==> config.mk <==
export PLATFORM = asap7
export DESIGN_NAME = ddr_ahb_csr_bank
export DESIGN_NICKNAME = d
export VERILOG_FILES = /design/src/rtl/ddr_ahb_pkg.sv /design/src/rtl/ddr_ahb_byte_strobe.sv /design/src/rtl/ddr_ahb_csr_bank.sv
export SDC_FILE = /design/constraint.sdc
export NUM_CORES = 1
export LEC_CHECK = 0
export ABC_AREA = 1
export BUFFER_PORTS_ARGS = -buffer_cell BUFx2_ASAP7_75t_R
export CORE_UTILIZATION = 60
export CORNER = BC
export DETAILED_ROUTE_END_ITERATION = 8
export PLACE_DENSITY = 0.88
export SLEW_MARGIN = 40
export SYNTH_ARGS = -nofsm -noshare
export SYNTH_HDL_FRONTEND = slang
export SYNTH_SLANG_ARGS = --single-unit
==> constraint.sdc <==
# times in ps, capacitances in fF
create_clock -name i_hclk -period 330 [get_ports i_hclk]
set_input_delay 49.5 -clock i_hclk [delete_from_list [all_inputs] [get_ports i_hclk]]
set_output_delay 49.5 -clock i_hclk [all_outputs]
set_load 5 [all_outputs]
==> src/rtl/ddr_ahb_pkg.sv <==
// Shared AHB-Lite encodings and FSM state type for the DDR CSR bank.
package ddr_ahb_pkg;

  typedef enum logic [1:0] {
    HTRANS_IDLE   = 2'd0,
    HTRANS_BUSY   = 2'd1,
    HTRANS_NONSEQ = 2'd2,
    HTRANS_SEQ    = 2'd3
  } htrans_e;

  localparam logic [1:0] HRESP_OKAY  = 2'b00;
  localparam logic [1:0] HRESP_ERROR = 2'b01;

  localparam logic [2:0] HSIZE_BYTE  = 3'd0;
  localparam logic [2:0] HSIZE_HALF  = 3'd1;
  localparam logic [2:0] HSIZE_WORD  = 3'd2;
  localparam logic [2:0] HSIZE_DWORD = 3'd3;

  typedef enum logic [1:0] {
    ST_IDLE = 2'd0,
    ST_WAIT = 2'd1,
    ST_ERR1 = 2'd2,
    ST_ERR2 = 2'd3
  } state_e;

endpackage

==> src/rtl/ddr_ahb_byte_strobe.sv <==
// Byte-lane enables and size/alignment checks for one AHB address phase.
module ddr_ahb_byte_strobe
  import ddr_ahb_pkg::*;
#(
  parameter int NB = 4,
  parameter int LB = 2
) (
  input  logic [LB-1:0] addr,
  input  logic [2:0]    hsize,
  output logic [NB-1:0] strobe,
  output logic          misaligned,
  output logic          size_err
);

  always_comb begin
    strobe     = '0;
    misaligned = 1'b0;
    size_err   = (hsize > 3'(LB));
    for (int b = 0; b < NB; b++) begin
      if ((b >= int'(addr)) && (b < int'(addr) + (1 << hsize)))
        strobe[b] = 1'b1;
    end
    for (int i = 0; i < LB; i++) begin
      if ((i < int'(hsize)) && addr[i])
        misaligned = 1'b1;
    end
    // oversize transfers are rejected, so never let them enable lanes
    if (size_err)
      strobe = '0;
  end

endmodule

==> src/rtl/ddr_ahb_csr_bank.sv <==
// AHB-Lite config/status register bank for DDR control, with wait states,
// byte strobes, two-cycle ERROR responses and per-register commit pulses.
//
// state   | meaning
// IDLE    | no stalled data phase; an OKAY phase with zero wait states completes here
// WAIT    | OKAY data phase stalled; completes when the down-counter reaches zero
// ERR1    | first ERROR cycle, hready low, address phases ignored
// ERR2    | second ERROR cycle, hready high, new transfer may be accepted
module ddr_ahb_csr_bank
  import ddr_ahb_pkg::*;
#(
  parameter int AWIDTH      = 32,
  parameter int DWIDTH      = 32,
  parameter int NUM_CFG     = 8,
  parameter int NUM_STA     = 4,
  parameter int WAIT_STATES = 0,
  parameter logic [NUM_CFG*DWIDTH-1:0] CFG_RESET_VAL = '0
) (
  input  logic                                      i_hclk,
  input  logic                                      i_hreset,
  input  logic [AWIDTH-1:0]                         i_haddr,
  input  logic                                      i_hwrite,
  input  logic                                      i_hsel,
  input  logic [DWIDTH-1:0]                         i_hwdata,
  input  logic [1:0]                                i_htrans,
  input  logic [2:0]                                i_hsize,
  input  logic [2:0]                                i_hburst,
  input  logic                                      i_hreadyin,
  output logic                                      o_hready,
  output logic [DWIDTH-1:0]                         o_hrdata,
  output logic [1:0]                                o_hresp,
  output logic [NUM_CFG*DWIDTH-1:0]                 o_cfg,
  output logic [NUM_CFG-1:0]                        o_cfg_wr_pulse,
  input  logic [((NUM_STA > 0) ? NUM_STA : 1)*DWIDTH-1:0] i_sta
);

  localparam int NB   = DWIDTH / 8;
  localparam int LB   = $clog2(NB);
  localparam int IDXW = AWIDTH - LB;
  localparam int NREG = NUM_CFG + NUM_STA;
  localparam int IW   = (NREG > 1) ? $clog2(NREG) : 1;
  localparam int CW   = (WAIT_STATES > 0) ? $clog2(WAIT_STATES + 1) : 1;

  state_e            state_q, state_n;
  logic [CW-1:0]     cnt_q, cnt_n;
  logic              ok_pend_q, ok_pend_n;
  logic              write_q;
  logic [IW-1:0]     idx_q;
  logic [NB-1:0]     strobe_q;
  logic [DWIDTH-1:0] cfg_q [NUM_CFG];
  logic [NUM_CFG-1:0] pulse_q;

  logic [IDXW-1:0]   a_idx;
  logic [NB-1:0]     lane_strobe;
  logic              misaligned, size_err, mapped, sta_wr, legal;
  logic              hready, accept, complete, commit;
  logic [DWIDTH-1:0] rd_word;
  logic              unused_bits;

  assign unused_bits = ^{i_hburst, i_htrans[0]};

  ddr_ahb_byte_strobe #(.NB(NB), .LB(LB)) u_strobe (
    .addr       (i_haddr[LB-1:0]),
    .hsize      (i_hsize),
    .strobe     (lane_strobe),
    .misaligned (misaligned),
    .size_err   (size_err)
  );

  assign a_idx  = i_haddr[AWIDTH-1:LB];
  assign mapped = (a_idx < IDXW'(NREG));
  assign sta_wr = i_hwrite && (a_idx >= IDXW'(NUM_CFG));
  assign legal  = mapped && !sta_wr && !size_err && !misaligned;

  assign hready = (state_q == ST_ERR1) ? 1'b0 :
                  (state_q == ST_WAIT) ? (cnt_q == '0) : 1'b1;
  assign accept   = i_hsel && i_htrans[1] && i_hreadyin && hready;
  assign complete = ok_pend_q && hready;
  assign commit   = complete && write_q;

  always_ff @(posedge i_hclk) begin
    if (!i_hreset) begin
      state_q   <= ST_IDLE;
      cnt_q     <= '0;
      ok_pend_q <= 1'b0;
      write_q   <= 1'b0;
      idx_q     <= '0;
      strobe_q  <= '0;
    end else begin
      state_q   <= state_n;
      cnt_q     <= cnt_n;
      ok_pend_q <= ok_pend_n;
      if (accept) begin
        write_q  <= i_hwrite;
        idx_q    <= a_idx[IW-1:0];
        strobe_q <= lane_strobe;
      end
    end
  end

  always_comb begin
    state_n   = state_q;
    cnt_n     = cnt_q;
    ok_pend_n = ok_pend_q;
    case (state_q)
      ST_IDLE: state_n = ST_IDLE;
      ST_WAIT: begin
        if (cnt_q != '0) cnt_n = cnt_q - 1'b1;
        else             state_n = ST_IDLE;
      end
      ST_ERR1: state_n = ST_ERR2;
      ST_ERR2: state_n = ST_IDLE;
      default: state_n = ST_IDLE;
    endcase
    if (complete)
      ok_pend_n = 1'b0;
    // a new address phase overrides whatever the finishing phase chose
    if (accept) begin
      if (!legal) begin
        state_n   = ST_ERR1;
        ok_pend_n = 1'b0;
      end else begin
        ok_pend_n = 1'b1;
        if (WAIT_STATES > 0) begin
          state_n = ST_WAIT;
          cnt_n   = CW'(WAIT_STATES);
        end else begin
          state_n = ST_IDLE;
        end
      end
    end
  end

  always_ff @(posedge i_hclk) begin
    if (!i_hreset) begin
      for (int k = 0; k < NUM_CFG; k++)
        cfg_q[k] <= CFG_RESET_VAL[k*DWIDTH +: DWIDTH];
      pulse_q <= '0;
    end else begin
      pulse_q <= '0;
      if (commit) begin
        for (int k = 0; k < NUM_CFG; k++) begin
          if (idx_q == IW'(k)) begin
            pulse_q[k] <= 1'b1;
            for (int b = 0; b < NB; b++)
              if (strobe_q[b]) cfg_q[k][b*8 +: 8] <= i_hwdata[b*8 +: 8];
          end
        end
      end
    end
  end

  always_comb begin
    rd_word = '0;
    for (int k = 0; k < NUM_CFG; k++)
      if (idx_q == IW'(k)) rd_word = cfg_q[k];
    for (int k = 0; k < NUM_STA; k++)
      if (idx_q == IW'(NUM_CFG + k)) rd_word = i_sta[k*DWIDTH +: DWIDTH];
  end

  for (genvar k = 0; k < NUM_CFG; k++) begin : g_cfg_out
    assign o_cfg[k*DWIDTH +: DWIDTH] = cfg_q[k];
  end

  assign o_hready       = hready;
  assign o_hresp        = ((state_q == ST_ERR1) || (state_q == ST_ERR2)) ? HRESP_ERROR : HRESP_OKAY;
  assign o_hrdata       = (complete && !write_q) ? rd_word : '0;
  assign o_cfg_wr_pulse = pulse_q;

endmodule

# After elaboration in Yosys (flattened, before gate mapping)
# Memory sizes are Yosys's and may differ from the RTL's.
# Cells that the tools add are included.
classes:
  n_addsub: 2
  magnitude_cmp: 12
  n_eq_ne: 15
  n_shift: 1
  mux: 204
  bitwise: 33
  n_reduce_logical: 25
ops:
  columns: ["operator", "count"]
  rows:
  - ["32-bit two-way mux", 13]
  - ["8-bit two-way mux", 32]
  - ["1-bit two-way mux", 154]
  - ["3-bit by 32-bit < comparator with 1-bit output (first input constant)", 2]
  - ["3-bit by 32-bit adder with 32-bit output", 1]
  - ["1-bit by 32-bit < comparator with 1-bit output (first input constant)", 1]
  - ["2-bit by 32-bit < comparator with 1-bit output (first input constant)", 1]
  - ["1-bit bitwise OR", 32]
  - ["1-bit by 3-bit << shifter with 32-bit output (first input constant)", 1]
  - ["30-bit by 4-bit >= comparator with 1-bit output (second input constant)", 1]
  - ["30-bit by 4-bit < comparator with 1-bit output (second input constant)", 1]
  - ["4-bit by 3-bit == test with 1-bit output (second input constant)", 4]
  - ["4-bit == test (second input constant)", 4]
  - ["1-bit logical AND", 15]
  - ["4-bit by 2-bit == test with 1-bit output (second input constant)", 2]
  - ["1-bit by 3-bit < comparator with 1-bit output (first input constant)", 2]
  - ["2-bit two-way mux", 3]
  - ["2-bit one-hot mux with 3 select lines", 1]
  - ["2-bit == test (second input constant)", 2]
  - ["4-bit by 1-bit == test with 1-bit output (second input constant)", 1]
  - ["1-bit by 2-bit >= comparator with 1-bit output (first input constant)", 2]
  - ["1-bit zero test", 4]
  - ["4-bit zero test", 1]
  - ["4-bit two-way mux", 1]
  - ["11 further kinds", 11]
totals:
  register_bits: 21
  mem_bits_rw: 256
  input_bits: 205
  out_inout_bits: 299
  wordCells: 300
  n_memories: 1
memory_table:
  columns: ["memory", "depth", "width", "read_ports", "rd_ports_with_merged_regs", "write_ports", "line_no", "source"]
  rows:
  - ["cfg_q", 8, 32, 8, 0, 8, "ddr_ahb_csr_bank.sv:50", "logic [DWIDTH-1:0] cfg_q [NUM_CFG];"]

# Depth between registers and ports, before layout
# Gate-level depths: netlist of run 1.
depth:
  ltp_word: 14
  mapped_depth: 11
  ltp_nobuf: 8

# Modules after synthesis
# Synthesis of run 1 repeated with hierarchy kept, for this count alone.
hier_totals:
  hier_cells: 2120
  hier_area_um2: 272.092
by_module_without_submodules:
  columns: ["mod", "n_inst", "cells_each", "area_per_inst_um2", "seq_area_each_um2"]
  rows:
  - ["ddr_ahb_csr_bank", 1, 2099, 270.342, 80.482]
  - ["ddr_ahb_byte_strobe", 1, 21, 1.750, 0.000]

# Least setup slack after synthesis of run 1
# Ideal clock, no wire load.
synth_path:
  kind: "register -> output"
  startpoint: "register idx_q[2]"
  endpoint: "output o_hrdata[24]"
  arrival_ps: 205.5
  t_required_ps: 280.5
  path_slack_ps: 75.0
  stages_incl_launch_ff: 9
  path_buffers: 2
  cell_sequence: "DFFHQNx1 -> NAND2x2 -> INVx3 -> BUFx3 -> BUFx4f -> NAND3x1 -> NAND2x1 -> NOR3x1 -> AOI21x1"
synth_via:
  elab_chain_cells: 14
  word_cells_on_any_way: 25
  cone_classes: "eq/ne (11); mux (13); reduce/logical (1)"
synth_lines:
  columns: ["element", "line_no", "source"]
  rows:
  - ["start: declaration", "ddr_ahb_csr_bank.sv:48", "logic [IW-1:0] idx_q;"]
  - ["start signal: assignment", "ddr_ahb_csr_bank.sv:95", "idx_q <= a_idx[IW-1:0];"]
  - ["4-bit zero test", "ddr_ahb_csr_bank.sv:156", "if (idx_q == IW'(k)) rd_word = cfg_q[k];"]
  - ["32-bit two-way mux (8 in series)", "ddr_ahb_csr_bank.sv:156", null]
  - ["32-bit two-way mux (3 in series)", "ddr_ahb_csr_bank.sv:158", "if (idx_q == IW'(NUM_CFG + k)) rd_word = i_sta[k*DWIDTH +: DWIDTH];"]
  - ["32-bit two-way mux *", "ddr_ahb_csr_bank.sv:158", null]
  - ["32-bit two-way mux *", "ddr_ahb_csr_bank.sv:167", "assign o_hrdata = (complete && !write_q) ? rd_word : '0;"]
  - ["end: declaration", "ddr_ahb_csr_bank.sv:30", "output logic [DWIDTH-1:0] o_hrdata,"]
# Mark *: on every way between the ends. The rest lies on a longest branch, timed or not.

# Final worst setup path of run 1
layout_path:
  startpoint: "register idx_q[0]"
  endpoint: "output o_hrdata[24]"
# Same word-level chain as after synthesis.

==> results of run 1 <==
==> timing repair <==
action                                  CTS  global route
gates resized for setup                 185            39
setup buffers                            41            37
hold buffers                              8             3
pin swaps                                42            48
endpoints found under the setup margin   32            32
cloned                                    8             1
endpoints found under the hold margin    13             3
==> layout make-up <==
| cell class | count | share of cell area [%] |
|---|---|---|
| repair buffers | 663 | 17.4 |
| inverters | 357 | 4.85 |
| tie cells | 1 | 0.0132 |
| multi-input cells | 1298 | 49.8 |
| flip-flops and latches | 276 | 24.4 |
| well taps | 156 | 1.38 |
| clock buffers | 56 | 2.24 |
==> layer usage <==
layer / GRT usage [%] / routed length (um) / vias up
M7: 0 / 0 / -
M6: 0 / 3 / 0
M3: 37.4 / 4130 / 2207
M5: 4.85 / 409 / 2
M4: 7.92 / 1550 / 399
M2: 40.0 / 2620 / 11800
M1: - / - / 7744
==> cells by family after synthesis <==
group                  count (synthesis)  synth area share (%)
other                                  1                0.0161
buffers and inverters                543                  11.9
DFF                                  276                  29.6
and+or+nand+nor                      921                  42.4
AOI/OAI and AO/OA                    377                  16.0
==> flip-flops by register name, summed over array words and instances (netlist names) <==
signal          flops
write_q             1
state_q             2
strobe_q            4
o_cfg_wr_pulse      8
idx_q               4
cfg_q             256
ok_pend_q           1
==> final timing paths <==
kind | startpoint | to | slack, ps | depth (start not counted)
hold reg to reg | cfg_q[1][9]$_SDFFCE_PN0P_ | cfg_q[1][9]$_SDFFCE_PN0P_ | 35 | 1
setup reg to reg | idx_q[1]$_SDFFE_PN0P_ | cfg_q[0][84]$_SDFFCE_PN0P_ | 25 | 10
hold / removal | i_hwdata[1] | cfg_q[1][33]$_SDFFCE_PN0P_ | 2 | 3
setup / recovery | idx_q[0]$_SDFFE_PN0P_ | o_hrdata[24] | -66 | 11
==> tightest hold or removal path, stage by stage <==
cell,delay [ps]
BUFx2,20
NAND3x1,17
OAI21x1,6
==> Yosys cell counts (5+ instances only) <==
cell type,number
NAND3x1,431
INVx1,346
NOR2x1,280
DFFHQNx1,276
OAI21x1,261
NAND2x1,94
BUFx2,89
BUFx3,63
AOI21x1,37
AO21x1,36
AND2x2,35
NOR3x1,32
OAI22x1,29
BUFx6f,25
OR3x1,17
OA21x2,13
AND3x1,10
INVx2,10
NAND2x2,9
NOR2x2,8
BUFx4f,7
OR4x1,5
==> per-stage QoR <==
step / setup WS, ps / std cells / hold WS, ps
4_1_cts: -16.2 / 2767 / 0.339
3_5_place_dp: 20.1 / 2654 / 35.1
3_3_place_gp: 23.9 / 2654 / 34.7
6_report: -65.5 / 2807 / 2.07
2_1_floorplan: 75.0 / 2118 / 34.1
5_1_grt: -63.2 / 2807 / 0.210
==> report_power, final <==
| group | internal (mW) | switching, mW |
|---|---|---|
| Sequential | 1.26 | 0.00250 |
| Clock | 0.536 | 0.468 |
| Combinational | 0.139 | 0.275 |
| Total | 1.94 | 0.746 |
==> summary.txt, run 1 <==
Logic synthesis
  • Cell taking the most area after synthesis: DFFHQNx1
  • Synth Net Count: ~2.3k
  • Yosys warns: 1
  • Synth top area cells: DFFHQNx1, NAND3x1, OAI21x1, NOR2x1, INVx1
  • Yosys top cell area share: 29.6%
  • Most used flip-flop cell after synthesis: DFFHQNx1
  • Yosys cell types: 27
  • Syn Inst Count: ~2.1k
  • Asr flop ratio synth: 0%
  • Sequential fraction of the synthesis area: about 30%
  • Post-Syn Area: around 270 um^2
  • Mean Syn Cell Area: around 0.13 um^2
  • Yosys reg bits: around 280

Status
  • Status: finished with violations
  • Violated checks: negative setup slack

Power and ir drop
  • Pleak: around 220 nW
  • Final Power: 2.68 mW
  • PD cells: ~8000 mW/mm^2
  • Max VDD drop: 3.87 mV

Flow run
  • Max Cap Violations: 0

Worst setup path
  • Slowest stage cell, crit path: DFFHQNx1
  • WP data arrival: around 350 ps
  • Critical Path RT: 281 ps
  • Setup crit start kind: flip-flop
  • Setup crit end kind: output pin
  • CP Buf/Inv Count: 4
  • CP max FO: 29
  • Top delay family on crit path: simple AND/OR/NAND/NOR gates
  • CP Cell Sequence: BUFx3 -> NOR2x2 -> BUFx12f -> NAND2x2 -> BUFx6f -> NOR2x2 -> NOR2x1 -> NAND2x1 -> NOR2x1 -> AOI21x1 -> BUFx3
  • Setup CP Type: flip-flop to output pin
  • Max stage delay on crit path: ~42 ps

CTS
  • H-tree levels: 1
  • Deepest clock path buffer count: 3
  • Inserted Clock Buffers: 31
  • Clock Tree Root: BUFx4
  • Worst-path clk slew: between 10 and 15 ps
  • CTS tree: done
  • CTS sink cnt: roughly 280
  • Clk Latency, worst-skew pair: 79 ps

Routing
  • Routed vias/inst: approximately 8
  • 1st-iter DRT viols: around 500
  • DRC Markers: 0
  • Routed vias: about 22k
  • TritonRoute pass-1 iters: 4
  • Routed wire length: 8710 um
  • ANT nets after route: 0
  • Routed length per instance: 3.10 um

Floorplanning
  • Die Y: ~23 um
  • Die Footprint: 542 um^2
  • Core ar.: 447 um^2
  • Row cnt: just under 80
  • IO Pins: 504
  • Initial Utilization: approximately 61%
  • Die Wd: between 20 and 25 um

Global route
  • First-pass GRT wire length: between 10,000 and 15,000 um
  • Total GRT Usage: 18.5%
  • Vias in the first global route: just over 20k
  • Pin count of the biggest net entering global routing: 42
  • GRT overflow: 0

Timing
  • Max-slew headroom at the worst pin: between 50% and 60%
  • Max Slew Vio Count: 0
  • TNS Setup: -1099 ps
  • Final WS setup: -65.5 ps
  • Maximum clock frequency: around 2500 MHz
  • Final Hold Fails: 0
  • Tcrit/Tclk final: 120%
  • Fin crit period: roughly 400 ps
  • Final setup fails: 32
  • Worst Clk Skew: 5.42 ps
  • Worst Max-Slew Pin Slew: around 140 ps
  • RSZ-0062 raised after global routing: true

Finish
  • Number of fill cells: 1,917
  • Most frequent cells in the layout: BUFx2, NAND3x1, INVx1, DFFHQNx1, OAI21x1
  • Final core occ: around 74%
  • Multi-input logic area: between 150 and 200 um^2
  • Area grow syn2layout: 21.5%
  • Most common cell after layout, fill and taps aside: BUFx2
  • N_diodes: 0
  • Sequential Area: approximately 81 um^2
  • Final Instance Area: between 300 and 400 um^2
  • Final nets: around 2.8k
  • Layout cell share with drive strength beyond 1: 33.0%

Worst hold path
  • HP Class: primary input to flip-flop

Placed design
  • Final GP Congestion: 0.632
  • Number of port buffers: 498
  • Post-DP Area: 303 um^2
  • DP HPWL: ~6400 um
(Power assumes the default switching activity.)
==> inputs of run 2 (changes only) <==
--- a/config.mk
+++ b/config.mk
@@ -5,13 +5,14 @@
 export SDC_FILE = /design/constraint.sdc
 export NUM_CORES = 1
 export LEC_CHECK = 0
-export ABC_AREA = 1
 export BUFFER_PORTS_ARGS = -buffer_cell BUFx2_ASAP7_75t_R
-export CORE_UTILIZATION = 60
+export CORE_UTILIZATION = 57
 export CORNER = BC
 export DETAILED_ROUTE_END_ITERATION = 8
 export PLACE_DENSITY = 0.88
 export SLEW_MARGIN = 40
 export SYNTH_ARGS = -nofsm -noshare
 export SYNTH_HDL_FRONTEND = slang
+export SYNTH_HIERARCHICAL = 1
+export SYNTH_MINIMUM_KEEP_SIZE = 0
 export SYNTH_SLANG_ARGS = --single-unit
==> summary.txt, run 2 <==
Power and ir drop
  • Pleak: 197 nW (-9.0%)
  • PD cells: 9830 mW/mm^2 (+21%)
  • Max VDD drop: 3.48 mV (-10%)

Logic synthesis
  • Top post-synthesis cells by count: INVx1, DFFHQNx1, AND3x1
  • Cell taking the most area after synthesis: DFFHQNx1
  • Mean Syn Cell Area: 0.122 um^2 (-4.7%)
  • Syn Inst Count: 1,654 (-22%)
  • Sequential fraction of the synthesis area: 39.8% (+10 points)
  • Asr flop ratio synth: 0% (unchanged)
  • Most used flip-flop cell after synthesis: DFFHQNx1
  • Synth Net Count: 1,859 (-20%)
  • Post-Syn Area: 202 um^2 (-26%)
  • Yosys reg bits: 276 (unchanged)
  • Yosys top cell area share: 39.8% (+10 points)
  • Yosys warns: 33 (+32)
  • Most numerous cell in the Yosys netlist: INVx1
  • Yosys cell types: 39 (+44%)
  • Synth top area cells: DFFHQNx1, AND3x1, AO21x1, AO22x1, INVx1

Flow run
  • Max Cap Violations: 0 (unchanged)

Placed design
  • Final GP Congestion: 0.672 (+6.3%)
  • DP HPWL: 5660 um (-11%)
  • Number of port buffers: 498 (unchanged)
  • DP Worst Slack: 23.9 ps (+3.74 ps)

Timing
  • Tcrit/Tclk final: 106% (-14 points)
  • Max Slew Vio Count: 0 (unchanged)
  • Max-slew headroom at the worst pin: 61.0% (+5.6 points)
  • RSZ-0062 raised after global routing: true
  • Worst Max-Slew Pin Slew: 125 ps (-17.8 ps)
  • Hold Slack: 5.42 ps (+3.35 ps)
  • Final WS setup: -19.5 ps (+46.1 ps)
  • Fin crit period: 349 ps (-46.1 ps)
  • Final Hold Fails: 0 (unchanged)
  • Worst Clk Skew: 5.15 ps (-0.265 ps)
  • Maximum clock frequency: 2860 MHz (+13%)
  • Final setup fails: 32 (unchanged)

Finish
  • Number of fill cells: 1,708 (-11%)
  • Area grow syn2layout: 30.9%
  • Most common cell after layout, fill and taps aside: BUFx2
  • Most frequent cells in the layout: BUFx2, INVx1, DFFHQNx1, AO21x1, AND3x1
  • Most flops, register: cfg_q
  • Layout cell share with drive strength beyond 1: 41.6% (+8.6 points)
  • Final core occ: 75.6% (+1.7 points)
  • Number of flip-flops in the largest register: 256 (unchanged)
  • Final nets: 2,454 (-13%)
  • N_diodes: 0 (unchanged)

Floorplanning
  • Die Wd: 20.8 um (-11%)
  • Core ar.: 350 um^2 (-22%)
  • Row cnt: 69 (-12%)
  • Die Footprint: 434 um^2 (-20%)
  • IO Pins: 504 (unchanged)
  • Die Y: 20.8 um (-11%)
  • Initial Utilization: 57.8% (-3.1 points)

Routing
  • TritonRoute pass-1 iters: 4 (unchanged)
  • ANT nets after route: 0 (unchanged)
  • Routed length per instance: 3.46 um (+11%)
  • Routed vias/inst: 8.99 (+14%)
  • Routed vias: 21.6k (-2.2%)
  • 1st-iter DRT viols: 725 (+46%)
  • DRC Markers: 0 (unchanged)
  • Routed wire length: 8320 um (-4.5%)

Status
  • Violated checks: negative setup slack
  • Status: finished with violations

CTS
  • CTS sink cnt: 276 (unchanged)
  • Inserted Clock Buffers: 31 (unchanged)
  • Clk Latency, worst-skew pair: 78 ps (about the same)
  • Deepest clock path buffer count: 3 (unchanged)
  • H-tree levels: 1 (unchanged)
  • Worst-path clk slew: 13 ps (about the same)
  • Clock Tree Root: BUFx4
  • CTS tree: done

Worst setup path
  • Setup crit start kind: flip-flop
  • R2R depth: 9 (-1)
  • Setup crit end kind: output pin
  • Top delay family on crit path: buffers and inverters
  • CP Cell Sequence: BUFx6f -> BUFx6f -> NAND2x2 -> BUFx3 -> OR4x1 -> OA211x2 -> OA211x2 -> AOI21x1 -> BUFx3
  • Reg-to-reg startpoint: idx_q[1]$_SDFFE_PN0P_
  • CP max FO: 7 (-76%)
  • Setup CP Type: flip-flop to output pin
  • Critical path depth in cells: 9 (-2)
  • Critical Path RT: 281 ps (about the same)
  • CP Buf/Inv Count: 4 (unchanged)
  • Max stage delay on crit path: 44 ps (+2 ps)
  • WP data arrival: 300 ps (-46 ps)
  • Slowest stage cell, crit path: DFFHQNx2
  • CP Launch Point: idx_q[1]$_SDFFE_PN0P_

Worst hold path
  • Worst Min Path Start: i_hwdata[22]
  • Worst Hold Path Cells: 3 (unchanged)
  • HP Class: primary input to flip-flop

Global route
  • GRT overflow: 0 (unchanged)
  • Total GRT Usage: 21.1% (+2.7 points)
  • Pin count of the biggest net entering global routing: 171 (+310%)
  • Vias in the first global route: 18.7k (-7.6%)
  • First-pass GRT wire length: 11,200 um (-8.1%)
run 2: cell families (layout without fill, tap and decap cells):
family / Yosys count / after routing / synth area share (%)
buffers and inverters: 397 / 1006 / 10.5
DFF: 276 / 276 / 39.8
AOI/OAI and AO/OA: 561 / 561 / 31.0
other: 1 / 1 / 0.0216
and+or+nand+nor: 419 / 425 / 18.7
run 2: power by group:
| part | switching, mW | internal (mW) | leakage [nW] |
|---|---|---|---|
| combinational | 0.182 | 0.151 | 146 |
| clock | 0.465 | 0.535 | 5.98 |
| sequential | 0.00470 | 1.27 | 45.7 |
| total | 0.652 | 1.95 | 197 |
run 2: final timing paths:
path                                      to  slack [ps]
setup reg to reg  cfg_q[0][81]$_SDFFCE_PN0P_          63
hold / removal       cfg_q[1][118]$_DFFE_PP_           5
hold reg to reg        state_q[0]$_SDFF_PP0_          42
setup / recovery                o_hrdata[21]         -19
run 2: final cells by class:
cell class	instances	area [um^2]	share of cell area, %
Sequential cell	276	80.5	30.4
Multi-Input combinational cell	986	104	39.1
Tap cell	138	4.02	1.52
Clock buffer	53	7.32	2.76
Timing Repair Buffer	665	56.4	21.3
Inverter	288	12.8	4.85
Tie cell	1	0.0437	0.0165
run 2: repair_timing:
| item | CTS | global route |
|---|---|---|
| endpoints found under the hold margin | 252 | 0 |
| gates resized for setup | 149 | 71 |
| endpoints found under the setup margin | 32 | 32 |
| pin swaps | 24 | 46 |
| hold buffers | 37 | 0 |
| gates cloned | 8 | 10 |
| setup buffers | 53 | 27 |
run 2: stage by stage:
step           TNS (ps)  cell area, um^2  total power [mW]  cells
2_1_floorplan         0              202              1.46   1654
3_3_place_gp          0              238              1.55   2219
3_5_place_dp          0              238              1.56   2219
4_1_cts            -202              258              2.55   2370
5_1_grt            -434              265              2.62   2407
6_report           -330              265              2.60   2407
run 2: layer usage:
layer  vias to the layer above  routed length (um)  GRT usage, %
M7                           -                   8         0.234
M6                           4                  21             0
M5                          28                 659          8.91
M4                         704                1770          9.33
M3                        3169                3700          41.3
M2                       10600                2150          44.2
M1                        7089                   -             -
run 2: worst min-delay path, cell delays in order:
cell and delay (ps):
BUFx2 10, BUFx2 18, AO22x1 17
